==> src/rtl/uart_pkg.sv <==
// Shared UART definitions: drain FSM state encoding and default widths/depths.
// Used by the transmit buffer and its storage sub-module.
package uart_pkg;

    localparam int UART_DATA_W        = 8;
    localparam int UART_TX_FIFO_DEPTH = 16;

    typedef enum logic [1:0] {
        ST_IDLE = 2'd0,
        ST_REQ  = 2'd1,
        ST_POP  = 2'd2,
        ST_CLR  = 2'd3
    } tx_state_e;

endpackage

==> src/rtl/uart_fifo_mem.sv <==
// DEPTH x DATA_W byte storage: synchronous write, asynchronous read, no reset.
// No flow control of its own; the owner guards wr_en against overwriting live entries.
module uart_fifo_mem
    import uart_pkg::*;
#(
    parameter int DEPTH  = UART_TX_FIFO_DEPTH,
    parameter int DATA_W = UART_DATA_W
) (
    input  logic                     clk,
    input  logic                     wr_en,
    input  logic [$clog2(DEPTH)-1:0] wr_addr,
    input  logic [DATA_W-1:0]        wr_data,
    input  logic [$clog2(DEPTH)-1:0] rd_addr,
    output logic [DATA_W-1:0]        rd_data
);

    logic [DATA_W-1:0] mem [DEPTH];

    always_ff @(posedge clk) begin
        if (wr_en) begin
            mem[wr_addr] <= wr_data;
        end
    end

    assign rd_data = mem[rd_addr];

endmodule

==> src/rtl/uart_tx_fifo.sv <==
// Circular byte buffer feeding the UART transmitter over a four-phase data_w/ack/ack_clr handshake.
// Write to first request is 2 cycles; writes to a full buffer are dropped (sticky overrun) unless a pop frees a slot that cycle.
module uart_tx_fifo
    import uart_pkg::*;
#(
    parameter int DEPTH  = UART_TX_FIFO_DEPTH,
    parameter int DATA_W = UART_DATA_W
) (
    input  logic                   i_uart_clk,
    input  logic                   i_reset_n,
    input  logic                   i_wr,
    input  logic [DATA_W-1:0]      i_wr_data,
    output logic                   o_full,
    output logic                   o_empty,
    output logic [$clog2(DEPTH):0] o_count,
    output logic                   o_overrun,
    input  logic                   i_overrun_clr,
    output logic [DATA_W-1:0]      o_tx_data,
    output logic                   o_tx_data_w,
    input  logic                   i_tx_data_ack,
    output logic                   o_tx_data_ack_clr
);

    localparam int PTR_W = $clog2(DEPTH);
    localparam int CNT_W = $clog2(DEPTH) + 1;
    localparam logic [CNT_W-1:0] FULL_CNT = CNT_W'(DEPTH);

    tx_state_e         state;
    tx_state_e         state_nxt;
    logic [PTR_W-1:0]  wr_ptr;
    logic [PTR_W-1:0]  rd_ptr;
    logic [CNT_W-1:0]  count;
    logic [CNT_W-1:0]  count_nxt;
    logic [DATA_W-1:0] rd_data;
    logic              push;
    logic              pop;
    logic              drop;
    logic              load;
    logic              tx_data_w_nxt;
    logic              ack_clr_nxt;

    // The head byte is already latched in o_tx_data before POP, so a write
    // landing on the slot being freed cannot corrupt what the transmitter holds.
    assign pop  = (state == ST_POP);
    assign push = i_wr && ((count < FULL_CNT) || pop);
    assign drop = i_wr && !push;

    always_comb begin
        count_nxt = count;
        case ({push, pop})
            2'b10:   count_nxt = count + CNT_W'(1);
            2'b01:   count_nxt = count - CNT_W'(1);
            default: count_nxt = count;
        endcase
    end

    uart_fifo_mem #(
        .DEPTH  (DEPTH),
        .DATA_W (DATA_W)
    ) u_mem (
        .clk     (i_uart_clk),
        .wr_en   (push),
        .wr_addr (wr_ptr),
        .wr_data (i_wr_data),
        .rd_addr (rd_ptr),
        .rd_data (rd_data)
    );

    always_comb begin
        state_nxt     = state;
        load          = 1'b0;
        tx_data_w_nxt = 1'b0;
        ack_clr_nxt   = 1'b0;
        case (state)
            ST_IDLE: begin
                if (!o_empty) begin
                    state_nxt = ST_REQ;
                    load      = 1'b1;
                end
            end
            ST_REQ: begin
                if (i_tx_data_ack) begin
                    state_nxt = ST_POP;
                end
            end
            ST_POP: begin
                state_nxt = ST_CLR;
            end
            ST_CLR: begin
                if (!i_tx_data_ack) begin
                    state_nxt = ST_IDLE;
                end
            end
            default: begin
                state_nxt = ST_IDLE;
            end
        endcase
        // Handshake outputs are registered from the next state so they change with it.
        tx_data_w_nxt = (state_nxt == ST_REQ);
        ack_clr_nxt   = (state_nxt == ST_POP) || (state_nxt == ST_CLR);
    end

    always_ff @(posedge i_uart_clk or negedge i_reset_n) begin
        if (!i_reset_n) begin
            state             <= ST_IDLE;
            wr_ptr            <= '0;
            rd_ptr            <= '0;
            count             <= '0;
            o_empty           <= 1'b1;
            o_full            <= 1'b0;
            o_overrun         <= 1'b0;
            o_tx_data         <= '0;
            o_tx_data_w       <= 1'b0;
            o_tx_data_ack_clr <= 1'b0;
        end else begin
            state   <= state_nxt;
            count   <= count_nxt;
            o_empty <= (count_nxt == '0);
            o_full  <= (count_nxt == FULL_CNT);
            if (push) begin
                wr_ptr <= wr_ptr + PTR_W'(1);
            end
            if (pop) begin
                rd_ptr <= rd_ptr + PTR_W'(1);
            end
            if (drop) begin
                o_overrun <= 1'b1;
            end else if (i_overrun_clr) begin
                o_overrun <= 1'b0;
            end
            if (load) begin
                o_tx_data <= rd_data;
            end
            o_tx_data_w       <= tx_data_w_nxt;
            o_tx_data_ack_clr <= ack_clr_nxt;
        end
    end

    assign o_count = count;

endmodule

==> config.mk <==
export PLATFORM = asap7
export DESIGN_NAME = uart_tx_fifo
export DESIGN_NICKNAME = d
export VERILOG_FILES = /design/src/rtl/uart_pkg.sv /design/src/rtl/uart_fifo_mem.sv /design/src/rtl/uart_tx_fifo.sv
export SDC_FILE = /design/constraint.sdc
export NUM_CORES = 1
export LEC_CHECK = 0
export ABC_AREA = 1
export BUFFER_PORTS_ARGS = -buffer_cell BUFx2_ASAP7_75t_R
export CORE_MARGIN = 1
export CORE_UTILIZATION = 56
export CORNER = WC
export DETAILED_ROUTE_END_ITERATION = 16
export GPL_ROUTABILITY_DRIVEN = 0
export MAX_ROUTING_LAYER = M5
export PLACE_DENSITY = 0.8
export SYNTH_ARGS = -nofsm -noshare
export SYNTH_HDL_FRONTEND = slang
export SYNTH_SLANG_ARGS = --single-unit
==> constraint.sdc <==
# times in ps, capacitances in fF
create_clock -name i_uart_clk -period 423 [get_ports i_uart_clk]
set_input_delay 84.6 -clock i_uart_clk [delete_from_list [all_inputs] [get_ports i_uart_clk]]
set_output_delay 84.6 -clock i_uart_clk [all_outputs]
set_load 5 [all_outputs]
==> impl_metrics.ini, run 1 <==
[outcome]
status = finished with violations
violations = setup timing

[cts]
numClockSinks = 155
htreeDepth = 4
path_clk_slew_ps = 26
cts_root_buf = BUFx4
clockBufferDepth = 2
insertion_delay_ps = 125
numCtsBuffers = 17
cts_tree = built

[route]
wl_mm = 2.34
ant_nets = 0
vias_per_cell = 6.88
dr_total_vias = 7860
dr_wl_m4_um = 278
m3_length_mm = 1.19
dr.pass1.iters = 4
drtIter0Drc = 120
drt-m2-wl_um = 837
wl_per_cell_um = 2.05
drc_errors = 0

[floorplan]
start_util_pct = 57.0
dieArea_um2 = 272
fp.dieH_um = 16.5
die_w_um = 16.5
ios = 31
coreArea_um2 = 206
rows = 53

[finish]
drive_gt1_share_pct = 32.3
diodes = 0
final_util_pct = 66.5
final_cell_mix = INVx1 (158), OAI21x1 (129), DFFHQNx1 (128)
fill_cells = 941
nNetsFinal = 1038
syn2layout_area_growth_pct = 16.6
final_common_cell = INVx1

[place]
io_buffers = 30
pre_cts_ws_ps = -13.8
dp_hpwl_mm = 1.53

[pwr]
ir_worst_vdd_mv = 5.80
leakagePower_nw = 1580
power_mw = 2.18
cellPowerDensity_mw_per_mm2 = 15900

[sta]
tightest_slew_ps = 184
maxSlewViolCount = 0
min_period_over_period_pct = 106
max_freq_mhz = 2230
period_minus_slack_ps = 448
relSlewSlack_pct = 42.6
finalSetupViolCount = 132
final_hold_viol_count = 0
rsz0062_at_grt = true
fin_ws_ps = -24.8
fin_skew_ps = 9.05

[run]
drv_cap = 0

[setup_path]
r2r_start = o_tx_data_ack_clr
worstPathRequired_ps = 534
crit_type = reg2reg
worstPathArrival_ps = 559
crit_start = o_tx_data_ack_clr
start_kind = flip-flop
cp_max_fo = 8
cp-end-kind = flip-flop

[synth]
syn_area_per_cell_um2 = 0.130
ys_warn_count = 1
ys_ff_latch = 155
synth_cells = 905
yosysSeqAreaShare_pct = 40.4
netlist_area_um2 = 118
synth_cell_types = 29

[worst_hold_path]
worst_hold_path_type = in2reg
hold_path.startpoint = i_wr

[grt]
grt_max_degree = 28
grt_pass1_wl_mm = 3.50
overflow = 0
grtUsageTotal_pct = 13.5
grt_pass1_vias = 6876
## sequential cells by signal, indices dropped and copies added, names as in the netlist
name / flops
o_tx_data: 8
o_tx_data_w: 1
state: 1
o_full: 1
o_overrun: 1
o_tx_data_ack_clr: 1
wr_ptr: 4
o_empty: 1
u_mem.mem: 128
rd_ptr: 4
o_count: 5
## worst max-delay path, cell delays in order (launching register included)
cell         delay, ps
DFFASRHQNx1        114
INVx5               21
NAND2x2             20
AO21x2              57
OR3x1               64
OR3x1               66
BUFx6f              46
NAND2x1             25
OAI21x1             18
## path summary, 6_finish.rpt
path,endpoint,slack (ps),depth (start not counted)
max,u_mem.mem[10][1],-25,8
min,o_overrun,3,2
max reg2reg,u_mem.mem[10][1],-25,8
min reg2reg,u_mem.mem[15][6],97,2
max in group asynchronous,o_empty,312,2
min in group asynchronous,o_overrun,12,2
## layout make-up
cell class	instances	area [um2]	share of cell area [%]
Clock inverter	4	0.292	0.213
Tap cell	106	3.09	2.25
Tie cell	27	1.18	0.861
Timing Repair Buffer	134	12.8	9.36
Multi-Input combinational cell	524	58.5	42.7
Clock buffer	27	6.31	4.60
Inverter	165	7.38	5.38
Sequential cell	155	47.6	34.7
## through the flow
step	hold WS (ps)	cell area (um2)	setup TNS (ps)	instances
floorplan	41.8	119	-4875	931
global placement	96.1	123	-116	1076
detailed placement	97.6	123	-197	1076
CTS	1.49	132	-975	1127
global route	-0.465	137	-3108	1142
finish	3.36	137	-1929	1142
## repair_timing
action	4_1_cts	5_1_grt
pin swaps	8	12
hold buffers	5	3
endpoints found under the hold margin	30	4
resized for setup	23	91
cloned	6	8
setup endpoints to repair	122	136
setup buffers	9	4
## layer usage
layer / vias up / GRT usage, % / part of all wire (%)
M6: 0 / - / 0
M1: 3050 / - / -
M3: 486 / 21.5 / 51
M5: 0 / 1.55 / 1.6
M2: 4281 / 24.4 / 36
M4: 43 / 2.96 / 12
M7: - / - / 0
## cell usage after synthesis, drive strengths merged
master / number / area [um2]
INV: 165 / 7.32
NAND2: 146 / 14.0
OAI21: 129 / 15.0
DFFHQN: 128 / 37.3
AO21: 68 / 6.04
BUF: 61 / 8.28
OA21: 51 / 5.21
AOI21: 42 / 4.90
NOR2: 32 / 2.97
OR3: 30 / 2.62
DFFASRHQN: 27 / 10.2
XOR2: 11 / 1.76
AO221: 4 / 0.583
NAND3: 3 / 0.481
AND2: 2 / 0.175
AND3: 2 / 0.175
AND4: 1 / 0.102
AO32: 1 / 0.117
FA: 1 / 0.204
TIEHI: 1 / 0.0437
## where the power goes
part | switching, mW | leakage, nW | total, mW | internal [mW]
combinational | 0.589 | 999 | 1.07 | 0.482
clock | 0.132 | 137 | 0.383 | 0.251
sequential | 0.0887 | 446 | 0.729 | 0.639
total | 0.809 | 1580 | 2.18 | 1.37
## kinds of logic (layout without fill, tap and decap cells)
logic type	after synthesis	in the layout	synth area share, %
AO/OA/AOI/OAI	295	295	27.1
XOR/XNOR	11	11	1.50
adder cells (fa/ha/maj)	1	1	0.174
buffers and inverters	226	330	13.3
flip-flops	155	155	40.4
other	1	27	0.0372
AND/OR/NAND/NOR	216	217	17.5
(Power assumes the default switching activity.)
==> run 2, diff against run 1 <==
CELL_PAD_IN_SITES_DETAIL_PLACEMENT = 1   (was default)
CELL_PAD_IN_SITES_GLOBAL_PLACEMENT = 1   (was default)
CORE_UTILIZATION = 45   (was 56)
==> run 2 against run 1 <==
The flow still finishes with violations (setup timing). Power hardly changed. First-iteration DRC count is 27% lower. Sequential power hardly changed. Count of clock-buffer cells in the layout is 4 lower. Sequential share of layout area is 0.56 points lower. Worst hold slack better by 6.0 ps. Utilization is 12 points lower. Non-clock buffer count is 10 higher. Critical path type unchanged. Critical endpoint is now u_mem.mem[3][4].
==> impl_metrics.ini, run 2 (synthesized netlist as in run 1, its figures left out) <==
[outcome]
status = finished with violations
violations = setup timing

[setup_path]
worstPathRequired_ps = 535
reg2reg_slack_ps = -27
cp_max_fo = 8
start_kind = flip-flop
worstPathArrival_ps = 561
r2r_start = o_tx_data_ack_clr
cp_num_cells = 8
reg2reg_depth = 8
crit_path_cell_trace = INVx5 -> NAND2x2 -> AO21x2 -> OR3x1 -> OR3x1 -> BUFx6f -> NAND2x2 -> OAI21x1
cp_num_buf_inv = 2
endpoint = u_mem.mem[3][4]
cp-end-kind = flip-flop
critPathSlowestCell = DFFASRHQNx1
crit_type = reg2reg
critPathMaxStageDelay_ps = 114
reg2reg_to = u_mem.mem[3][4]
cp_top_family = simple AND/OR/NAND/NOR gates
crit_start = o_tx_data_ack_clr

[cts]
numClockSinks = 155
cts_root_buf = BUFx4
htreeDepth = 4
numCtsBuffers = 17
clockBufferDepth = 2
path_clk_slew_ps = 25
insertion_delay_ps = 127
cts_tree = built

[sta]
min_period_over_period_pct = 106
tightest_slew_ps = 191
maxSlewViolCount = 0
period_minus_slack_ps = 450
relSlewSlack_pct = 40.4
finalSetupViolCount = 128
final_hold_viol_count = 0
max_freq_mhz = 2220
fin_ws_ps = -26.5
rsz0062_at_grt = true
fin_skew_ps = 9.21

[grt]
grt_pass1_vias = 7355
grt_max_degree = 21
overflow = 0
grtUsageTotal_pct = 12.7
grt_pass1_wl_mm = 3.94

[route]
wl_mm = 2.64
wl_per_cell_um = 2.27
dr_wl_m4_um = 224
drtIter0Drc = 88
dr.pass1.iters = 3
dr_total_vias = 8008
m3_length_mm = 1.37
ant_nets = 0
vias_per_cell = 6.87
drt-m2-wl_mm = 1.02
drc_errors = 0

[place]
dp_cells = 1092
pre_cts_ws_ps = -16.0
io_buffers = 30
place_area_um2 = 123
dp_hpwl_mm = 1.73

[run]
drv_cap = 0

[finish]
diodes = 0
final_cell_mix = INVx1 (156), OAI21x1 (129), DFFHQNx1 (128)
drive_gt1_share_pct = 34.7
syn2layout_area_growth_pct = 18.5
final_common_cell = INVx1
fin_area_um2 = 139
nNetsFinal = 1048
fin_cells = 1165
largest_reg_flops = 128
max_flop_register = u_mem.mem

[floorplan]
coreArea_um2 = 256
rows = 59
fp.dieH_um = 18.2
dieArea_um2 = 330
start_util_pct = 45.9
die_w_um = 18.2
ios = 31

[pwr]
power_mw = 2.19
cellPowerDensity_mw_per_mm2 = 15700
ir_worst_vdd_mv = 7.22
leakagePower_nw = 1600

[worst_hold_path]
worst_hold_path_type = in2reg
run 2: layout make-up:
cell class / instances / area [um2]
Fill cell: 1723 / 117
Tap cell: 118 / 3.44
Clock inverter: 9 / 1.22
Tie cell: 27 / 1.18
Inverter: 165 / 7.41
Clock buffer: 23 / 5.10
Timing Repair Buffer: 144 / 14.0
Sequential cell: 155 / 47.6
Multi-Input combinational cell: 524 / 59.4
run 2: worst min-delay path by stage:
stage                                start                to  slack [ps]  cells past startpoint
after detailed placement  u_mem.mem[15][2]  u_mem.mem[15][2]          97                      2
after floorplan                  i_reset_n           o_empty          42                      0
after global routing                  i_wr         o_overrun           2                      2
after global placement    u_mem.mem[15][2]  u_mem.mem[15][2]          97                      2
final                                 i_wr         o_overrun           9                      2
after CTS                     i_wr_data[1]   u_mem.mem[7][1]         0.3                      2
run 2: repair_timing:
action                     in CTS  in global routing
setup buffers                   9                  6
hold buffers                   11                  2
setup endpoints to repair     131                145
hold endpoints to repair       21                  3
gates cloned                    8                  5
pin swaps                      15                 16
gates resized for setup        64                 80
run 2: layer usage:
layer | part of all wire (%) | track usage, %
M2 | 38 | 22.7
M3 | 52 | 20.4
M4 | 8.5 | 2.46
M5 | 1.2 | 1.49
M6 | 0 | -
M7 | 0 | -
run 2: per-stage QoR:
step / hold slack, ps / util (%) / TNS [ps]
after floorplan: 41.8 / - / -4875
after global placement: 97.3 / 48.1 / -179
after detailed placement: 97.0 / 48.1 / -405
after CTS: 0.282 / 52.5 / -1252
after global routing: 2.11 / 54.4 / -2940
final: 9.32 / 54.4 / -2148
run 2: worst reg2reg max path, stage by stage (launching register included):
cell and delay (ps):
DFFASRHQNx1 114, INVx5 21, NAND2x2 21, AO21x2 58, OR3x1 66, OR3x1 63
BUFx6f 48, NAND2x2 27, OAI21x1 19
run 2: power by group:
part	switching, mW	internal, mW	total [mW]
registers	0.0902	0.639	0.730
clock network	0.141	0.209	0.350
logic	0.609	0.495	1.11
==> run 3, diff against run 2 <==
CORE_UTILIZATION = 46   (was 45)
CTS_BUF_LIST = BUFx2_ASAP7_75t_R BUFx4_ASAP7_75t_R BUFx8_ASAP7_75t_R   (was default)
PLACE_DENSITY = 0.81   (was 0.8)
RECOVER_POWER = 50   (was default)
==> run 3 against run 2 <==
The run still ends with setup timing unresolved. Final area down 2.5%. Sequential power hardly changed. Worst setup slack worse by 2.6 ps. Die area down 1.9%.
==> impl_metrics.ini, run 3 (synthesized netlist as in run 1, its figures left out) <==
[finish]
final_common_cell = INVx1
nNetsFinal = 1033
final_cell_mix = INVx1 (157), OAI21x1 (129), DFFHQNx1 (128)
syn2layout_area_growth_pct = 15.5
fin_cells = 1147
drive_gt1_share_pct = 33.9
largest_reg_flops = 128
fill_cells = 1680
max_flop_register = u_mem.mem
diodes = 0

[setup_path]
endpoint = u_mem.mem[12][3]
crit_type = reg2reg
worstPathRequired_ps = 530
reg2reg_slack_ps = -29
cp_max_fo = 8
r2r_start = o_tx_data_ack_clr
reg2reg_depth = 8
reg2reg_to = u_mem.mem[12][3]
start_kind = flip-flop
cp-end-kind = flip-flop
worstPathArrival_ps = 559
crit_start = o_tx_data_ack_clr

[grt]
m2_usage_pct = 22.2
grtUsageTotal_pct = 12.7
grt_pass1_wl_mm = 3.94
busiest_layer = M2
grt_max_degree = 25
overflow = 0
grt_pass1_vias = 7443
grt_use_m4_pct = 2.72
grtUsagem3_pct = 20.8

[route]
ant_nets = 0
drc_errors = 0
dr_wl_m4_um = 216
wl_mm = 2.60
drtIter0Drc = 85
dr_total_vias = 8001
wl_per_cell_um = 2.27
vias_per_cell = 6.98
dr.pass1.iters = 3
m3_length_mm = 1.36
drt-m2-wl_um = 995

[cts]
numClockSinks = 155
insertion_delay_ps = 117
path_clk_slew_ps = 27
numCtsBuffers = 17
clockBufferDepth = 2
cts_root_buf = BUFx4
cts_tree = built
htreeDepth = 4

[sta]
final_hold_viol_count = 0
relSlewSlack_pct = 43.9
tightest_slew_ps = 179
finalSetupViolCount = 131
maxSlewViolCount = 0
hold_slack_ps = 10.1
rsz0062_at_grt = true
fin_ws_ps = -29.1
min_period_over_period_pct = 107
fin_skew_ps = 8.28
period_minus_slack_ps = 452
max_freq_mhz = 2210

[worst_hold_path]
worst_hold_path_type = in2reg
hold_path_depth = 2

[place]
io_buffers = 30
dp_cells = 1082
dp_hpwl_mm = 1.68

[floorplan]
fp.dieH_um = 18.0
start_util_pct = 47.1
ios = 31
coreArea_um2 = 249
die_w_um = 18.0
dieArea_um2 = 324
rows = 58

[pwr]
ir_worst_vdd_mv = 7.01
power_mw = 2.07
leakagePower_nw = 1530
cellPowerDensity_mw_per_mm2 = 15200

[outcome]
status = finished with violations
violations = setup timing

[run]
drv_cap = 0
-- run 3: cell types whose count changed in the layout (fill, tap and decap cells not counted), moves of 2 or more --
| cell | change |
|---|---|
| BUFx4f | -3 |
| CKINVDCx5p33 | -2 |
| BUFx10 | -18 |
| BUFx3 | +4 |
| BUFx24 | -3 |
| BUFx8 | +17 |
| NOR2x2 | +2 |
| NOR2x1 | -2 |
| BUFx2 | -15 |
| INVx2 | +4 |
-- run 3: layout make-up --
type                       instances  area [um2]  area share (%)
clock buffer                      19        3.15            2.32
sequential                       155        47.6            35.0
timing repair buffer             130        12.8            9.39
multi-input combinational        523        59.5            43.8
tap                              116        3.38            2.49
inverter                         165        7.41            5.45
tie                               27        1.18           0.869
clock inverter                    12       0.919           0.676
-- run 3: layer usage --
| metal | vias to the layer above | part of all wire [%] |
|---|---|---|
| M7 | - | 0 |
| M6 | 0 | 0 |
| M1 | 3038 | - |
| M5 | 0 | 1.3 |
| M4 | 34 | 8.3 |
| M2 | 4574 | 38 |
| M3 | 355 | 52 |
-- run 3: repair_timing --
item                                    4_1_cts  5_1_grt
gates resized for setup                      82       56
pin swaps                                    14       19
hold buffers                                  5        4
endpoints found under the hold margin        14        4
endpoints found under the setup margin      132      139
cloned                                       10        2
setup buffers                                 9        4
-- run 3: how the worst min path moves through the flow --
stage | start | to | slack, ps
after global placement | u_mem.mem[15][2] | u_mem.mem[15][2] | 97
after detailed placement | u_mem.mem[15][5] | u_mem.mem[15][5] | 98
after global routing | i_wr_data[3] | u_mem.mem[15][3] | 2
after floorplan | i_reset_n | o_empty | 42
after CTS | i_overrun_clr | o_overrun | 0.8
final | i_wr_data[1] | u_mem.mem[7][1] | 10
-- run 3: power breakdown --
| part | total, mW | switching, mW | leakage (nW) | internal, mW |
|---|---|---|---|---|
| Clock | 0.251 | 0.130 | 72.5 | 0.121 |
| Combinational | 1.09 | 0.600 | 1020 | 0.486 |
| Sequential | 0.731 | 0.0915 | 446 | 0.639 |
| Total | 2.07 | 0.822 | 1530 | 1.25 |
-- run 3: critical path: stages (launching register included) --
cell	delay, ps
DFFASRHQNx1	115
INVx5	20
NAND2x2	20
AO21x2	57
OR3x1	64
OR3x1	64
BUFx6f	48
NAND2x1	28
OAI21x1	18
-- run 3: stage by stage --
step	setup WS (ps)	area, um2	utilization, %	TNS, ps
after global placement	-14.6	123	49.1	-845
after CTS	-22.8	132	53.1	-1616
after global routing	-38.3	136	54.4	-3729
after detailed placement	-22.1	123	49.1	-1334
after floorplan	-48.6	119	-	-4875
final	-29.1	136	54.4	-2385
